File: config.mk
export PLATFORM = ihp-sg13g2
export DESIGN_NAME = shift_seq_ctrl
export DESIGN_NICKNAME = d
export VERILOG_FILES = /design/src/rtl/shift_seq_pkg.sv /design/src/rtl/shift_amt_sel.sv /design/src/rtl/shift_seq_ctrl.sv
export SDC_FILE = /design/constraint.sdc
export NUM_CORES = 1
export LEC_CHECK = 0
export ABC_AREA = 1
export BUFFER_PORTS_ARGS = -buffer_cell sg13g2_buf_2
export CAP_MARGIN = 20
export CORE_ASPECT_RATIO = 1.5
export CORE_MARGIN = 24
export CORE_UTILIZATION = 29
export DETAILED_ROUTE_END_ITERATION = 7
export SYNTH_ARGS = -nofsm -noshare
export SYNTH_HDL_FRONTEND = slang
export SYNTH_SLANG_ARGS = --single-unit
File: constraint.sdc
create_clock -name clk -period 1.5 [get_ports clk]
set_input_delay 0.3 -clock clk [delete_from_list [all_inputs] [get_ports clk]]
set_output_delay 0.3 -clock clk [all_outputs]
set_load 0.01 [all_outputs]
File: src/rtl/shift_seq_pkg.sv
// Shared encodings for the shift sequencer: op codes, amount-source selects, FSM states.
// Pure definitions, no logic; no latency or flow control of its own.
// Imported by shift_amt_sel and shift_seq_ctrl.
package shift_seq_pkg;

    typedef enum logic [2:0] {
        OP_SLL  = 3'b000,
        OP_SRL  = 3'b001,
        OP_SRA  = 3'b010,
        OP_SLLV = 3'b011,
        OP_SRLV = 3'b100,
        OP_SRAV = 3'b101,
        OP_LUI  = 3'b110,
        OP_RSVD = 3'b111
    } op_e;

    localparam logic [1:0] NSEL_CONST = 2'b00;
    localparam logic [1:0] NSEL_SHAMT = 2'b10;
    localparam logic [1:0] NSEL_RS    = 2'b11;

    typedef enum logic [1:0] {
        ST_IDLE  = 2'b00,
        ST_SHIFT = 2'b01,
        ST_DONE  = 2'b10
    } state_e;

endpackage

File: src/rtl/shift_amt_sel.sv
// Picks the shift amount N and its source select from the op code.
// Purely combinational, zero latency.
// No flow control; the caller samples the outputs only when it accepts a command.
module shift_amt_sel
    import shift_seq_pkg::*;
#(
    parameter int N_W   = 5,
    parameter int LUI_N = 16
) (
    input  logic [2:0]     op,
    input  logic [N_W-1:0] shamt,
    input  logic [N_W-1:0] rs_lo,
    output logic [N_W-1:0] n,
    output logic [1:0]     n_sel
);

    always_comb begin
        n     = '0;
        n_sel = NSEL_CONST;
        case (op_e'(op))
            OP_SLL, OP_SRL, OP_SRA: begin
                n     = shamt;
                n_sel = NSEL_SHAMT;
            end
            OP_SLLV, OP_SRLV, OP_SRAV: begin
                n     = rs_lo;
                n_sel = NSEL_RS;
            end
            OP_LUI: begin
                n     = N_W'(LUI_N);
                n_sel = NSEL_CONST;
            end
            // Reserved op: zero shift, passes rt_val straight through.
            default: begin
                n     = '0;
                n_sel = NSEL_CONST;
            end
        endcase
    end

endmodule

File: src/rtl/shift_seq_ctrl.sv
// Multicycle shift sequencer: one bit per cycle, or single-cycle barrel shift with SHIFT_SEQ_FAST_EN.
// Latency: accept at cycle 0 -> done in cycle N+1 (always cycle 1 with SHIFT_SEQ_FAST_EN).
// Backpressure: start is ignored while busy, including the DONE cycle; inputs sampled only on accept.
module shift_seq_ctrl
    import shift_seq_pkg::*;
#(
    parameter int DATA_W = 32,
    parameter int N_W    = 5,
    parameter int LUI_N  = 16
) (
    input  logic              clk,
    input  logic              reset,
    input  logic              start,
    input  logic [2:0]        op,
    input  logic [N_W-1:0]    shamt,
    input  logic [DATA_W-1:0] rs_val,
    input  logic [DATA_W-1:0] rt_val,
    output logic [1:0]        n_sel,
    output logic              busy,
    output logic              done,
    output logic [DATA_W-1:0] result
);

    state_e            state_q, state_d;
    logic [DATA_W-1:0] data_q, data_d;
    logic [DATA_W-1:0] result_q, result_d;
    logic [1:0]        n_sel_q, n_sel_d;
    logic [N_W-1:0]    sel_n;
    logic [1:0]        sel_nsel;
    logic              unused_rs_hi;

    // Only the low N_W bits of rs_val carry a shift amount.
    assign unused_rs_hi = ^rs_val[DATA_W-1:N_W];

    shift_amt_sel #(
        .N_W   (N_W),
        .LUI_N (LUI_N)
    ) u_amt_sel (
        .op    (op),
        .shamt (shamt),
        .rs_lo (rs_val[N_W-1:0]),
        .n     (sel_n),
        .n_sel (sel_nsel)
    );

`ifdef SHIFT_SEQ_FAST_EN
    function automatic logic [DATA_W-1:0] shift_n(input op_e o, input logic [DATA_W-1:0] d,
                                                  input logic [N_W-1:0] n);
        case (o)
            OP_SLL, OP_SLLV, OP_LUI: return d << n;
            OP_SRL, OP_SRLV:         return d >> n;
            OP_SRA, OP_SRAV:         return $unsigned($signed(d) >>> n);
            default:                 return d;
        endcase
    endfunction
`else
    logic [N_W-1:0] cnt_q, cnt_d;
    op_e            op_q, op_d;

    function automatic logic [DATA_W-1:0] shift_one(input op_e o, input logic [DATA_W-1:0] d);
        case (o)
            OP_SLL, OP_SLLV, OP_LUI: return {d[DATA_W-2:0], 1'b0};
            OP_SRL, OP_SRLV:         return {1'b0, d[DATA_W-1:1]};
            OP_SRA, OP_SRAV:         return {d[DATA_W-1], d[DATA_W-1:1]};
            default:                 return d;
        endcase
    endfunction
`endif

    always_comb begin
        state_d  = state_q;
        data_d   = data_q;
        result_d = result_q;
        n_sel_d  = n_sel_q;
`ifndef SHIFT_SEQ_FAST_EN
        cnt_d    = cnt_q;
        op_d     = op_q;
`endif
        case (state_q)
            ST_IDLE: begin
                if (start) begin
                    n_sel_d = sel_nsel;
`ifdef SHIFT_SEQ_FAST_EN
                    data_d  = shift_n(op_e'(op), rt_val, sel_n);
                    state_d = ST_DONE;
`else
                    op_d    = op_e'(op);
                    data_d  = rt_val;
                    cnt_d   = sel_n;
                    state_d = (sel_n == '0) ? ST_DONE : ST_SHIFT;
`endif
                end
            end
`ifndef SHIFT_SEQ_FAST_EN
            ST_SHIFT: begin
                data_d = shift_one(op_q, data_q);
                cnt_d  = cnt_q - 1'b1;
                if (cnt_q == N_W'(1)) begin
                    state_d = ST_DONE;
                end
            end
`endif
            ST_DONE: begin
                state_d = ST_IDLE;
            end
            default: begin
                state_d = ST_IDLE;
            end
        endcase
        // Load the result on entry to DONE so it is valid during the done pulse and held afterwards.
        if (state_d == ST_DONE && state_q != ST_DONE) begin
            result_d = data_d;
        end
    end

    always_ff @(posedge clk) begin
        if (reset) begin
            state_q  <= ST_IDLE;
            data_q   <= '0;
            result_q <= '0;
            n_sel_q  <= NSEL_CONST;
`ifndef SHIFT_SEQ_FAST_EN
            cnt_q    <= '0;
            op_q     <= OP_SLL;
`endif
        end else begin
            state_q  <= state_d;
            data_q   <= data_d;
            result_q <= result_d;
            n_sel_q  <= n_sel_d;
`ifndef SHIFT_SEQ_FAST_EN
            cnt_q    <= cnt_d;
            op_q     <= op_d;
`endif
        end
    end

    assign busy   = (state_q != ST_IDLE);
    assign done   = (state_q == ST_DONE);
    assign result = result_q;
    assign n_sel  = n_sel_q;

endmodule

# ---- After elaboration in Yosys (flattened, before gate mapping)
# Index checks and enable logic that the tools add are counted.
dict set report totals {
  regBits 76
  inputBits 75
  output_inout_bits 36
  elab_cells 50
}
dict set report classes {
  addsub 1
  n_eq_ne 18
  mux 11
  reduce_logical 14
}
# op n
set op_table {}
lappend op_table {{one-hot mux 32 bit (3 select lines)} 1}
lappend op_table {{one-hot mux 32 bit (2 select lines)} 1}
lappend op_table {{2-to-1 mux 32 bit} 1}
lappend op_table {{equality test 3 bit, second input constant} 6}
lappend op_table {{one-hot mux 5 bit (3 select lines)} 1}
lappend op_table {{equality test 3 x 2 -> 1 bit, second input constant} 4}
lappend op_table {{one-hot mux 5 bit (2 select lines)} 1}
lappend op_table {{OR reduction 3 bit} 3}
lappend op_table {{one-hot mux 2 bit (2 select lines)} 2}
lappend op_table {{equality test 3 x 1 -> 1 bit, second input constant} 2}
lappend op_table {{zero test 3 bit} 2}
lappend op_table {{2-to-1 mux 2 bit} 3}
lappend op_table {{equality test 5 x 1 -> 1 bit, second input constant} 1}
lappend op_table {{zero test 5 bit} 1}
lappend op_table {{2-to-1 mux 5 bit} 1}
lappend op_table {{subtractor 5 x 1 -> 5 bit, second input constant} 1}
lappend op_table {{equality test 2 bit, second input constant} 2}
lappend op_table {{!= test 2 bit, second input constant} 2}
lappend op_table {{AND reduction 2 bit} 2}
lappend op_table {{nonzero test 2 bit} 2}
lappend op_table {{OR reduction 2 bit} 2}
lappend op_table {{equality test 2 x 1 -> 1 bit, second input constant} 1}
lappend op_table {{zero test 2 bit} 1}
lappend op_table {{logical AND 1 bit} 1}

# ---- Depth between registers and ports, before layout
# Gate-level depths: netlist (run 1).
dict set report logic_depth {
  ltp_word 9
  ltp_mapped 13
  ltp_nobuf 11
}

# ---- Hierarchy
# Synthesis (run 1) repeated with hierarchy kept, for this count alone.
dict set report hier_totals {
  cells_unflattened 623
  area_unflattened_um2 8480.5
}
# module instances cells_per_inst area_each_um2 seq_area_each_um2
set modules_own_cells {}
lappend modules_own_cells {shift_seq_ctrl 1 600 8259.1 3723.1}
lappend modules_own_cells {shift_amt_sel 1 23 221.4 0.0}

# ---- Worst setup path after synthesis (run 1)
# No wires, ideal clock.
dict set report synth_timing {
  kind {input -> register}
  startpoint {input port op[2]}
  endpoint {register result_q[0], in the netlist result[0]}
  setup_ns 0.118
  arrival_ns 1.164
  setup_slack_ns 0.218
  stages 11
  path_cell_list {inv_2 nand2_2 nand3_1 nand2_2 nor3_2 nand3_1 buf_8 nand2_2 buf_8 nand2_2 nor2b_2}
}
dict set report synth_between {
  elab_chain_len 9
  elab_cells_between_ends 16
}
# item line_no
set synth_rtl {}
lappend synth_rtl {{from (decl)} shift_seq_ctrl.sv:14} ;# input logic [2:0] op,
lappend synth_rtl {{equality test 3 x 2 -> 1 bit (tied with other cells)} shift_amt_sel.sv:20} ;# case (op_e'(op))
lappend synth_rtl {{OR reduction 3 bit} shift_amt_sel.sv:20}
lappend synth_rtl {{one-hot mux 5 bit (3 select lines) *} shift_amt_sel.sv:20}
lappend synth_rtl {{zero test 5 bit *} shift_seq_ctrl.sv:90} ;# state_d = (sel_n == '0) ? ST_DONE : ST_SHIFT;
lappend synth_rtl {{2-to-1 mux 2 bit *} shift_seq_ctrl.sv:90}
lappend synth_rtl {{2-to-1 mux 2 bit *} shift_seq_ctrl.sv:81} ;# if (start) begin
lappend synth_rtl {{one-hot mux 2 bit (2 select lines) *} shift_seq_ctrl.sv:79} ;# case (state_q)
lappend synth_rtl {{equality test 2 bit *} shift_seq_ctrl.sv:111} ;# if (state_d == ST_DONE && state_q != ST_DONE) begin
lappend synth_rtl {{logical AND 1 bit *} shift_seq_ctrl.sv:111}
lappend synth_rtl {{to (signal assigned)} shift_seq_ctrl.sv:129} ;# result_q <= result_d;
lappend synth_rtl {{to (decl)} shift_seq_ctrl.sv:26} ;# logic [DATA_W-1:0] result_q, result_d;
# Mark *: on every way between the ends. The rest lies on a longest branch, timed or not.
# A chain may end at the register's enable or synchronous reset.

# ---- Worst setup path after layout (run 1)
dict set report layout_timing {
  startpoint {register op_q[0]}
  endpoint {register result_q[23], in the netlist result[23]}
}
dict set report layout_between {
  elab_chain_len 4
  elab_cells_between_ends 12
}
# item line_no
set layout_rtl {}
lappend layout_rtl {{from (decl)} shift_seq_ctrl.sv:58} ;# op_e op_q, op_d;
lappend layout_rtl {{from (signal assigned)} shift_seq_ctrl.sv:133} ;# op_q <= op_d;
lappend layout_rtl {{equality test 3 x 2 -> 1 bit (tied with other cells)} shift_seq_ctrl.sv:61} ;# case (o)
lappend layout_rtl {{OR reduction 3 bit / OR reduction 2 bit (equally long branches)} shift_seq_ctrl.sv:61}
lappend layout_rtl {{one-hot mux 32 bit (3 select lines) *} shift_seq_ctrl.sv:61}
lappend layout_rtl {{one-hot mux 32 bit (2 select lines) *} shift_seq_ctrl.sv:79}
# Marks and branches as above.

==> results of run 1 <==
metal layers:
metal / up-vias / wire (um) / global-route usage (%)
Metal1: 2191 / - / -
Metal4: 0 / 404 / 0.129
Metal2: 1674 / 10700 / 15.0
Metal3: 59 / 7150 / 7.79
Metal5: - / 0 / 0
registers in the layout, summed over array words and instances (netlist names):
| register | count |
|---|---|
| op_q | 3 |
| result | 32 |
| data_q | 32 |
| state_q | 2 |
| cnt_q | 5 |
| n_sel | 2 |
power by group through the flow:
stage          combinational, W  clock (W)  sequential [W]
6_report               0.000806    0.00229         0.00302
3_5_place_dp           0.000808          0         0.00305
2_1_floorplan          0.000501          0         0.00304
4_1_cts                0.000812    0.00234         0.00302
5_1_grt                0.000908    0.00241         0.00304
3_3_place_gp           0.000800          0         0.00304
logic make-up (layout without fill, tap and decap cells):
kind of cell | Yosys count | in the layout | share of synthesized area, %
DFF | 76 | 76 | 47.7
and+or+nand+nor | 281 | 281 | 32.4
buffers and inverters | 84 | 238 | 8.32
other | 1 | 76 | 0.0930
AOI/OAI and AO/OA | 91 | 91 | 11.5
area by class of cell:
| cell class | count | area (um2) | area share [%] |
|---|---|---|---|
| Clock inverter | 4 | 21.8 | 0.211 |
| Tie cell | 76 | 552 | 5.35 |
| Timing Repair Buffer | 168 | 1550 | 15.0 |
| Sequential cell | 76 | 3720 | 36.1 |
| Inverter | 49 | 283 | 2.75 |
| Multi-Input combinational cell | 372 | 3430 | 33.3 |
| Clock buffer | 17 | 749 | 7.27 |
final timing paths:
| path | slack [ns] | to | startpoint |
|---|---|---|---|
| worst min register to register | 0.32 | op_q[0]$_SDFFE_PP0P_ | op_q[0]$_SDFFE_PP0P_ |
| worst max-delay path | 0.14 | result[23]$_SDFFE_PP0P_ | op_q[0]$_SDFFE_PP0P_ |
| worst max register to register | 0.14 | result[23]$_SDFFE_PP0P_ | op_q[0]$_SDFFE_PP0P_ |
| worst min-delay path | 0.29 | op_q[1]$_SDFFE_PP0P_ | op[1] |
worst max-delay path: cells and delay by family, from the launching register on:
| family | cells | cell delay [ns] |
|---|---|---|
| AOI/OAI and AO/OA | 1 | 0.20 |
| and+or+nand+nor | 7 | 0.57 |
| DFF | 1 | 0.21 |
| buffers and inverters | 2 | 0.25 |
Yosys cell counts (all sizes together):
| master | instances |
|---|---|
| nor2 | 42 |
| and2 | 5 |
| nand2b | 2 |
| a22oi | 30 |
| tiehi | 1 |
| a21oi | 44 |
| nor2b | 41 |
| nand3 | 62 |
| nand3b | 5 |
| a221oi | 2 |
| dfrbpq | 76 |
| nand2 | 120 |
| inv | 49 |
| a21o | 2 |
| o21ai | 13 |
| buf | 35 |
| nor3 | 4 |
metrics by stage:
| step | total power, W | hold slack [ns] | setup slack [ns] | instances | instance area (um2) |
|---|---|---|---|---|---|
| 3_5_place_dp | 0.00386 | 0.316 | -0.0471 | 741 | 9530 |
| 3_3_place_gp | 0.00384 | 0.312 | -0.00916 | 741 | 9530 |
| 5_1_grt | 0.00636 | 0.284 | 0.00875 | 762 | 10300 |
| 4_1_cts | 0.00617 | 0.273 | 0.109 | 762 | 10300 |
| 2_1_floorplan | 0.00354 | 0.301 | 0.218 | 608 | 8350 |
| 6_report | 0.00612 | 0.289 | 0.141 | 762 | 10300 |
cell usage in the layout (no fill, tap or decap), drive strengths merged:
master / count
tiehi: 76
a21o: 2
dfrbpq: 76
buf: 185
nand3: 62
nor2b: 41
nor2: 42
a221oi: 2
nor3: 4
and2: 5
inv: 53
a21oi: 44
nand2: 120
a22oi: 30
o21ai: 13
nand2b: 2
nand3b: 5
==> impl_results.md, run 1 <==
- Outcome: complete, but fails checks
- Failing checks: fanout limit
- Endpoints failing setup: 0
- First-pass GRT wire length: between 20 and 30 mm
- Resize count post-CTS: 0
- GPL Wtd Cong: approximately 0.51
- CORE AREA: 26,300 um2
- Synth top area cells: dfrbpq_1, nand2_1, nand3_1, nand2_2, a21oi_1
- Clk_skew: around 0.0038 ns
- Seq pwr share: 49.4%
- Slew Limit Fails: 0
- Drt total wl: 18.2 mm
- Fmax: approximately 0.74 GHz
- Most frequent CP cell: nand2_2
- Pleak: between 1000 and 1500 nW
- Post-route ant nets: 0
- CTS sink count: 76
- Hold depth: 4
- Seq/Total Area, Yosys: 47.7%
- CP Max Fanout: 8
- Cell taking the most area after synthesis: dfrbpq_1
- ANT cells: 0
- DR vias: about 4,000
- Core Util, Final: 39.1%
- Initial DRT Pass Iterations: 5
- NetSw: roughly 0.0012 W
- Final hold vios: 0
- Max_slew headroom: 91.5%
- #FFs+latches synth: 76
- Setup bufs post-CTS: 0
- Worst reg2reg path depth: 10
- Number of H-tree levels: 4
- Starting density of the core: between 20% and 30%
- Num ports: 111
- Peak VDD IR: 6330 uV
- Vias/cell: 5.15
- DR WL/cell: approximately 24 um
- TritonCTS clock tree: done
- Gate power share: 13.2%
- Pwr dens: 594 nW/um2
- Crit share post-route: 90.6%
- Post-synth top area share: a little under half
- Nets: 835
- Number of global-route vias before repair: about 4,100
- CP Data Required Time: 1.68 ns
- Overall die width: 182 um
- Clock network power share: 37.5%
- Internal power: approximately 0.005 W
- Max cap viols: 0
- Chip height: 249 um
- Synth warn: 1
- Number of tapcells: 0
- Synth cell types: 26
- Crit Path Category: register to register
- Worst slew pin tran: 0.214 ns
- Setup TNS: 0 ns
- CTS clock-pin slew for the worst setup and hold paths: 0.03 ns
- Starting DRT DRC Count: 187
- CTS Buf Count: 17
- CP max stage cell: dfrbpq_1
- Skew-Pair Late Insertion Delay: 0.29 ns
- Crit path launch type: register
- Hold-fix buffers, CTS: 0
- Total GRT Usage: under 10%
- Layout area overhead: 32.0%
- Fillers: 1,750
- Path type of the worst min-delay path: primary input to register
- RSZ-0062 raised after global routing: false
- Critical Path Sink Type: register
- Max Root-Sink Buffers: 2
- Max-fanout violation count: 1
- Switch share: 20.0%
- I/O Buffers: 83
- Die area: between 40,000 and 50,000 um2
- Row count: 52
- Pin count of the biggest net entering global routing: 17
- Crit path cell chain: inv_4, o21ai_1, nand2_2, nor2_2, buf_1, nand2_1, nor2b_1, nand2_2, nand2_2, nor2b_2
- Congestion Overflow GR: 0
- Root Buffer: buf_8
- Worst stage delay on the critical path: 0.21 ns
- Average size of a mapped cell: 14.6 um2
- Post-Syn Area: 7810 um2
- DRC errors left: 0
- Initial antenna violation count: 0
- Crit path DAT: 1.54 ns
- Share of layout cells above drive strength 1: a little over a quarter
- Cells after Synth: 533
- Hpwl dp: 14.9 mm
- Min Tclk post-route: between 1 and 1.5 ns
No activity file was read; power rests on OpenSTA's default activity.
==> inputs of run 2 (changes only) <==
--- a/config.mk
+++ b/config.mk
@@ -11,7 +11,9 @@
 export CORE_ASPECT_RATIO = 1.5
 export CORE_MARGIN = 24
 export CORE_UTILIZATION = 29
+export CTS_CLUSTER_DIAMETER = 120
 export DETAILED_ROUTE_END_ITERATION = 7
+export PLACE_DENSITY = 0.59
 export SYNTH_ARGS = -nofsm -noshare
 export SYNTH_HDL_FRONTEND = slang
 export SYNTH_SLANG_ARGS = --single-unit
==> impl_results.md, run 2 (synthesized netlist as in run 1, its figures left out) <==
- Outcome: complete, but fails checks
- Failing checks: fanout limit
- Pin count of the biggest net entering global routing: 17 (unchanged)
- Crit share post-route: 90.6% (about the same)
- CP Max Fanout: 7 (-1)
- Min Tclk post-route: 1.36 ns (-0.0000360 ns)
- Core Util, Final: 39.6% (+0.48 points)
- Hpwl dp: 14.6 mm (-1.6%)
- TritonCTS clock tree: done
- First-pass GRT wire length: 27.3 mm (-1.5%)
- Starting density of the core: 29.7% (unchanged)
- CTS clock-pin slew for the worst setup and hold paths: 0.03 ns (about the same)
- CTS sink count: 76 (unchanged)
- Hold depth: 2 (-2)
- Max-fanout violation count: 1 (unchanged)
- Worst hold start: reset
- Max cap viols: 0 (unchanged)
- Pleak: 1040 nW (-0.57%)
- CP Data Required Time: 1.69 ns (about the same)
- Crit path DAT: 1.54 ns (about the same)
- RSZ-0062 raised after global routing: false
- Die area: 45,300 um2 (unchanged)
- ANT cells: 0 (unchanged)
- Final hold vios: 0 (unchanged)
- Slew Limit Fails: 0 (unchanged)
- Worst reg2reg path depth: 10 (unchanged)
- I/O Buffers: 83 (unchanged)
- Number of global-route vias before repair: 4,096 (-0.97%)
- Most frequent cells in the layout: buf_2, nand2_1, dfrbpq_1, tiehi, buf_1
- DR vias: 4,012 (+2.2%)
- Setup bufs post-CTS: 0 (unchanged)
- RR Endpoint: result[28]$_SDFFE_PP0P_
- Final Instance Area: 10,400 um2 (+1.2%)
- Register Area: 3720 um2 (unchanged)
- R2r startpoint: op_q[0]$_SDFFE_PP0P_
- Endpoints failing setup: 0 (unchanged)
- Row count: 52 (unchanged)
- Path type of the worst min-delay path: primary input to register
- Multi-input logic area: 3430 um2 (-0.11%)
- Num ports: 111 (unchanged)
- Number of tapcells: 0 (unchanged)
- Length of routed wiring on Metal2: 10.6 mm (-0.31%)
- Drt total wl: 17.9 mm (-1.6%)
- Starting DRT DRC Count: 177 (-5.3%)
- Placed cell areas: 9660 um2 (+1.4%)
- Metal4 wire len: 243 um (-40%)
- Clk_skew: 0.0138 ns (+0.0101 ns)
- Critical Path Sink Type: register
- Vias/cell: 5.19 (+0.79%)
- GPL Wtd Cong: 0.517 (+2.4%)
- Skew-Pair Late Insertion Delay: 0.30 ns (about the same)
- Post-route ant nets: 0 (unchanged)
- DR WL/cell: 23.2 um (-3.0%)
- Congestion Overflow GR: 0 (unchanged)
- Crit Path Category: register to register
- CORE AREA: 26,300 um2 (unchanged)
- Total GRT Usage: 5.47% (-0.050 points)
- Max_slew headroom: 88.8% (-2.7 points)
- Fillers: 1,747 (-0.17%)
- DRC errors left: 0 (unchanged)
- Nets: 846 (+1.3%)
- Crit path launch type: register
- WL Metal3: 7.04 mm (-1.5%)
- Fmax: 0.736 GHz (about the same)
- Initial DRT Pass Iterations: 4 (-1)
- Overall die width: 182 um (unchanged)
- Initial antenna violation count: 0 (unchanged)
- Pwr dens: 589 nW/um2 (-0.88%)
- Worst slew pin tran: 0.281 ns (+0.0672 ns)
- Share of layout cells above drive strength 1: 25.9% (-0.50 points)
- Layout area overhead: 33.6%
- CTS Buf Count: 17 (unchanged)
- Peak VDD IR: 7540 uV (+19%)
- Post-route insts no fill: 773 (+1.4%)
- Max Root-Sink Buffers: 2 (unchanged)
- Most common cell after layout, fill and taps aside: buf_2
- Number of H-tree levels: 4 (unchanged)
- Root Buffer: buf_8
- Dpl cells: 752 (+1.5%)
- Worst R2R Setup Slack: 0.14 ns (about the same)
- Hold EP: state_q[1]$_SDFF_PP0_
- Chip height: 249 um (unchanged)
[run 2: cell count changes in the layout (fill, tap and decap cells not counted)]
cell     change
buf_1       +11
buf_16       +2
buf_8        -2
buf_2        -1
buf_4        +1
nand2_1      +1
nand2_2      -1
[run 2: stage by stage]
step / TNS, ns / worst slack [ns] / total power, W / hold slack (ns)
after floorplan: 0 / 0.218 / 0.00354 / 0.301
after global placement: 0 / 0.00370 / 0.00387 / 0.315
after detailed placement: -0.179 / -0.0199 / 0.00388 / 0.320
after CTS: 0 / 0.121 / 0.00619 / 0.166
after global routing: 0 / 0.00691 / 0.00639 / 0.172
final: 0 / 0.142 / 0.00614 / 0.175
[run 2: how the worst max path moves through the flow]
stage                               from  slack, ns                 endpoint
floorplan                          op[2]       0.22   result[0]$_SDFFE_PP0P_
global placement                   op[1]      0.004   result[0]$_SDFFE_PP0P_
detailed placement                 op[1]      -0.02  result[29]$_SDFFE_PP0P_
CTS                 op_q[0]$_SDFFE_PP0P_       0.12    data_q[11]$_SDFF_PP0_
global route        op_q[0]$_SDFFE_PP0P_      0.007    data_q[20]$_SDFF_PP0_
finish              op_q[0]$_SDFFE_PP0P_       0.14  result[28]$_SDFFE_PP0P_
[run 2: repair_timing]
| action | CTS | global route |
|---|---|---|
| endpoints found under the setup margin | 0 | 1 |
| hold buffers | 0 | 0 |
| gates resized for setup | 0 | 1 |
| hold endpoints to repair | 0 | 0 |
[run 2: where the power goes]
group / internal (W) / total (W) / switching, W
clock network: 0.00160 / 0.00229 / 0.000683
logic: 0.000358 / 0.000832 / 0.000474
registers: 0.00296 / 0.00302 / 0.0000651
[run 2: layout make-up]
class / instances / area share [%]
Clock inverter: 4 / 0.209
Clock buffer: 17 / 7.19
Inverter: 49 / 2.71
Multi-Input combinational cell: 372 / 32.8
Tie cell: 76 / 5.29
Sequential cell: 76 / 35.7
Timing Repair Buffer: 179 / 16.1
[run 2: layer usage]
| layer | share of wire (%) | vias up | GRT usage [%] |
|---|---|---|---|
| Metal5 | 0 | - | 0 |
| Metal4 | 1.4 | 0 | 0 |
| Metal3 | 39 | 54 | 7.69 |
| Metal2 | 59 | 1748 | 15.1 |
| Metal1 | - | 2210 | - |
[run 2: critical path: stages, from the launching register on]
cell	delay, ns
dfrbpq_1	0.22
inv_4	0.05
o21ai_1	0.17
nand2_1	0.10
buf_1	0.15
buf_2	0.14
nand3_1	0.05
nand2_1	0.06
a21oi_1	0.16
nand2_2	0.09
nor2b_2	0.09
==> inputs of run 3 (changes only) <==
--- a/config.mk
+++ b/config.mk
@@ -5,7 +5,6 @@
 export SDC_FILE = /design/constraint.sdc
 export NUM_CORES = 1
 export LEC_CHECK = 0
-export ABC_AREA = 1
 export BUFFER_PORTS_ARGS = -buffer_cell sg13g2_buf_2
 export CAP_MARGIN = 20
 export CORE_ASPECT_RATIO = 1.5
@@ -13,7 +12,7 @@
 export CORE_UTILIZATION = 29
 export CTS_CLUSTER_DIAMETER = 120
 export DETAILED_ROUTE_END_ITERATION = 7
-export PLACE_DENSITY = 0.59
+export PLACE_DENSITY = 0.6
 export SYNTH_ARGS = -nofsm -noshare
 export SYNTH_HDL_FRONTEND = slang
 export SYNTH_SLANG_ARGS = --single-unit
==> impl_results.md, run 3 <==
- Outcome: complete, but fails checks
- Failing checks: fanout limit
- TritonCTS clock tree: done
- Synth top area cells: dfrbpq_1, a221oi_1, nor2_1, a22oi_1, a21oi_1
- Critical Path Sink Type: register
- Seq/Total Area, Yosys: 52.7% (+5.0 points)
- Setup bufs post-CTS: 0 (unchanged)
- Number of global-route vias before repair: 3,788 (-7.5%)
- Min Tclk post-route: 1.34 ns (-0.0197 ns)
- #FFs+latches synth: 76 (unchanged)
- Worst slew pin tran: 0.210 ns (-0.0710 ns)
- Congestion Overflow GR: 0 (unchanged)
- Share of layout cells above drive strength 1: 20.7% (-5.1 points)
- Hold depth: 2 (unchanged)
- GPL Wtd Cong: 0.530 (+2.4%)
- Cell taking the most area after synthesis: dfrbpq_1
- Crit share post-route: 89.3% (-1.3 points)
- Post-synth top area share: 52.7% (+5.0 points)
- Cells after Synth: 416 (-22%)
- Root Buffer: buf_8
- DR vias: 3,563 (-11%)
- Crit Path Category: register to register
- CTS Buf Count: 17 (unchanged)
- Hpwl dp: 13.4 mm (-8.4%)
- Number of H-tree levels: 4 (unchanged)
- Crit path DAT: 1.49 ns (-0.05 ns)
- Skew-Pair Late Insertion Delay: 0.30 ns (about the same)
- Path type of the worst min-delay path: primary input to register
- Drt total wl: 16.4 mm (-8.3%)
- Total GRT Usage: 5.45% (-0.016 points)
- RSZ-0062 raised after global routing: false
- Die area: 41,900 um2 (-7.4%)
- Vias/cell: 5.64 (+8.6%)
- Peak VDD IR: 22,200 uV (+190%)
- Most frequent CP cell: a221oi_1
- Hold-fix buffers, CTS: 0 (unchanged)
- Max_slew headroom: 91.6% (+2.8 points)
- Nets: 705 (-17%)
- Resize count post-CTS: 0 (unchanged)
- Post-route ant nets: 0 (unchanged)
- CP Max Fanout: 8 (+1)
- DRC errors left: 0 (unchanged)
- First-pass GRT wire length: 25.6 mm (-6.3%)
- Starting DRT DRC Count: 169 (-4.5%)
- Max Root-Sink Buffers: 2 (unchanged)
- Pwr dens: 628 nW/um2 (+6.7%)
- Post-route insts no fill: 632 (-18%)
- Num ports: 111 (unchanged)
- Max cap viols: 0 (unchanged)
- Overall die width: 175 um (-3.6%)
- Most frequent cells in the layout: buf_2, dfrbpq_1, tiehi, nor2_1, a221oi_1
- CP Data Required Time: 1.65 ns (-0.04 ns)
- Post-Syn Area: 7060 um2 (-9.6%)
- Slew Limit Fails: 0 (unchanged)
- Dpl cells: 611 (-19%)
- Worst reg2reg path depth: 7 (-3)
- Synth cell types: 27 (+3.8%)
- Top cells by count, synth: dfrbpq_1, nor2_1, a221oi_1
- Most common cell after layout, fill and taps aside: buf_2
- I/O Buffers: 83 (unchanged)
- CTS clock-pin slew for the worst setup and hold paths: 0.03 ns (about the same)
- Pin count of the biggest net entering global routing: 17 (unchanged)
- Chip height: 239 um (-4.0%)
- Worst stage delay on the critical path: 0.24 ns (+0.02 ns)
- Final Power: 0.00593 W (-3.4%)
- Starting density of the core: 30.0% (+0.31 points)
- Synth warn: 1 (unchanged)
- CP top delay family: simple AND/OR/NAND/NOR gates
- Initial DRT Pass Iterations: 4 (unchanged)
- Clk_skew: 0.00544 ns (-0.00839 ns)
- CORE AREA: 23,600 um2 (-10%)
- Dominant cell by count in the synthesized netlist: dfrbpq_1
- Fmax: 0.747 GHz (+1.5%)
- Average size of a mapped cell: 17.0 um2 (+16%)
- Initial antenna violation count: 0 (unchanged)
- Layout area overhead: 33.8%
- Critical Path Stages: 7 (-3)
- CP max stage cell: and3_2
- CP Buf/Inv Count: 2 (-1)
- Endpoints failing setup: 0 (unchanged)
- Max-fanout violation count: 1 (unchanged)
- CTS sink count: 76 (unchanged)
- DR WL/cell: 26.0 um (+12%)
- Row count: 49 (-5.8%)
- Pleak: 924 nW (-11%)
- Final hold vios: 0 (unchanged)
- Crit path cell chain: nor2b_1, and3_2, buf_1, a22oi_1, inv_1, a221oi_1, a221oi_1
- Number of tapcells: 0 (unchanged)
- Crit path launch type: register
- ANT cells: 0 (unchanged)
- Main flop type after synthesis: dfrbpq_1
==> run 3: cell types whose count changed in the layout (fill, tap and decap cells not counted), sizes merged, moves of 7 or more <==
cell and change:
a21oi -19, a221oi +61, buf -20, inv -13, mux2 +7, nand2 -105, nand2b +8, nand3 -55
nor2 +32, nor2b -37
==> run 3: layer usage <==
layer   vias up  global-route usage (%)  wire (um)
Metal1     1933                       -          -
Metal2     1562                    14.1       9030
Metal3       68                    8.22       6970
Metal4        0                   0.138        433
Metal5        -                       0          0
==> run 3: cells by family (layout without fill, tap and decap cells) <==
| family | Yosys count | count (layout) | synth area share, % |
|---|---|---|---|
| AOI/OAI and AO/OA | 130 | 130 | 22.4 |
| xor gates and xnor gates | 1 | 1 | 0.206 |
| buffers and inverters | 75 | 216 | 8.51 |
| DFF | 76 | 76 | 52.7 |
| muxes | 7 | 7 | 1.80 |
| other | 1 | 76 | 0.103 |
| and+or+nand+nor | 126 | 126 | 14.2 |
==> run 3: stage by stage <==
step           utilization [%]  instance area (um2)  hold WS, ns  setup WS (ns)  setup TNS [ns]
6_report                  40.1                 9450        0.176          0.161               0
5_1_grt                   40.1                 9450        0.153        0.00494               0
4_1_cts                   40.0                 9430        0.153         0.0870               0
3_5_place_dp              36.8                 8660        0.301         -0.164           -3.50
3_3_place_gp              36.8                 8660        0.296         -0.127           -2.95
2_1_floorplan                -                 7600        0.292          0.139               0
==> run 3: final timing paths <==
check,from,to,slack (ns)
worst max-delay path,state_q[0]$_SDFF_PP0_,result[27]$_SDFFE_PP0P_,0.16
worst min-delay path,reset,data_q[5]$_SDFF_PP0_,0.18
worst max register to register,state_q[0]$_SDFF_PP0_,result[27]$_SDFFE_PP0P_,0.16
worst min register to register,n_sel[0]$_SDFFE_PP0P_,n_sel[0]$_SDFFE_PP0P_,0.30
==> run 3: where the power goes <==
group	internal [W]	switching, W	total (W)
combinational	0.000275	0.000354	0.000629
sequential	0.00295	0.0000729	0.00303
clock	0.00160	0.000675	0.00228
==> run 3: area by class of cell <==
| cell class | count | area (um2) |
|---|---|---|
| clock inverters | 4 | 21.8 |
| repair buffers | 159 | 1460 |
| fillers | 1539 | 14100 |
| multi-input cells | 264 | 2740 |
| flip-flops and latches | 76 | 3720 |
| clock buffers | 17 | 749 |
| inverters | 36 | 196 |
| tie cells | 76 | 552 |
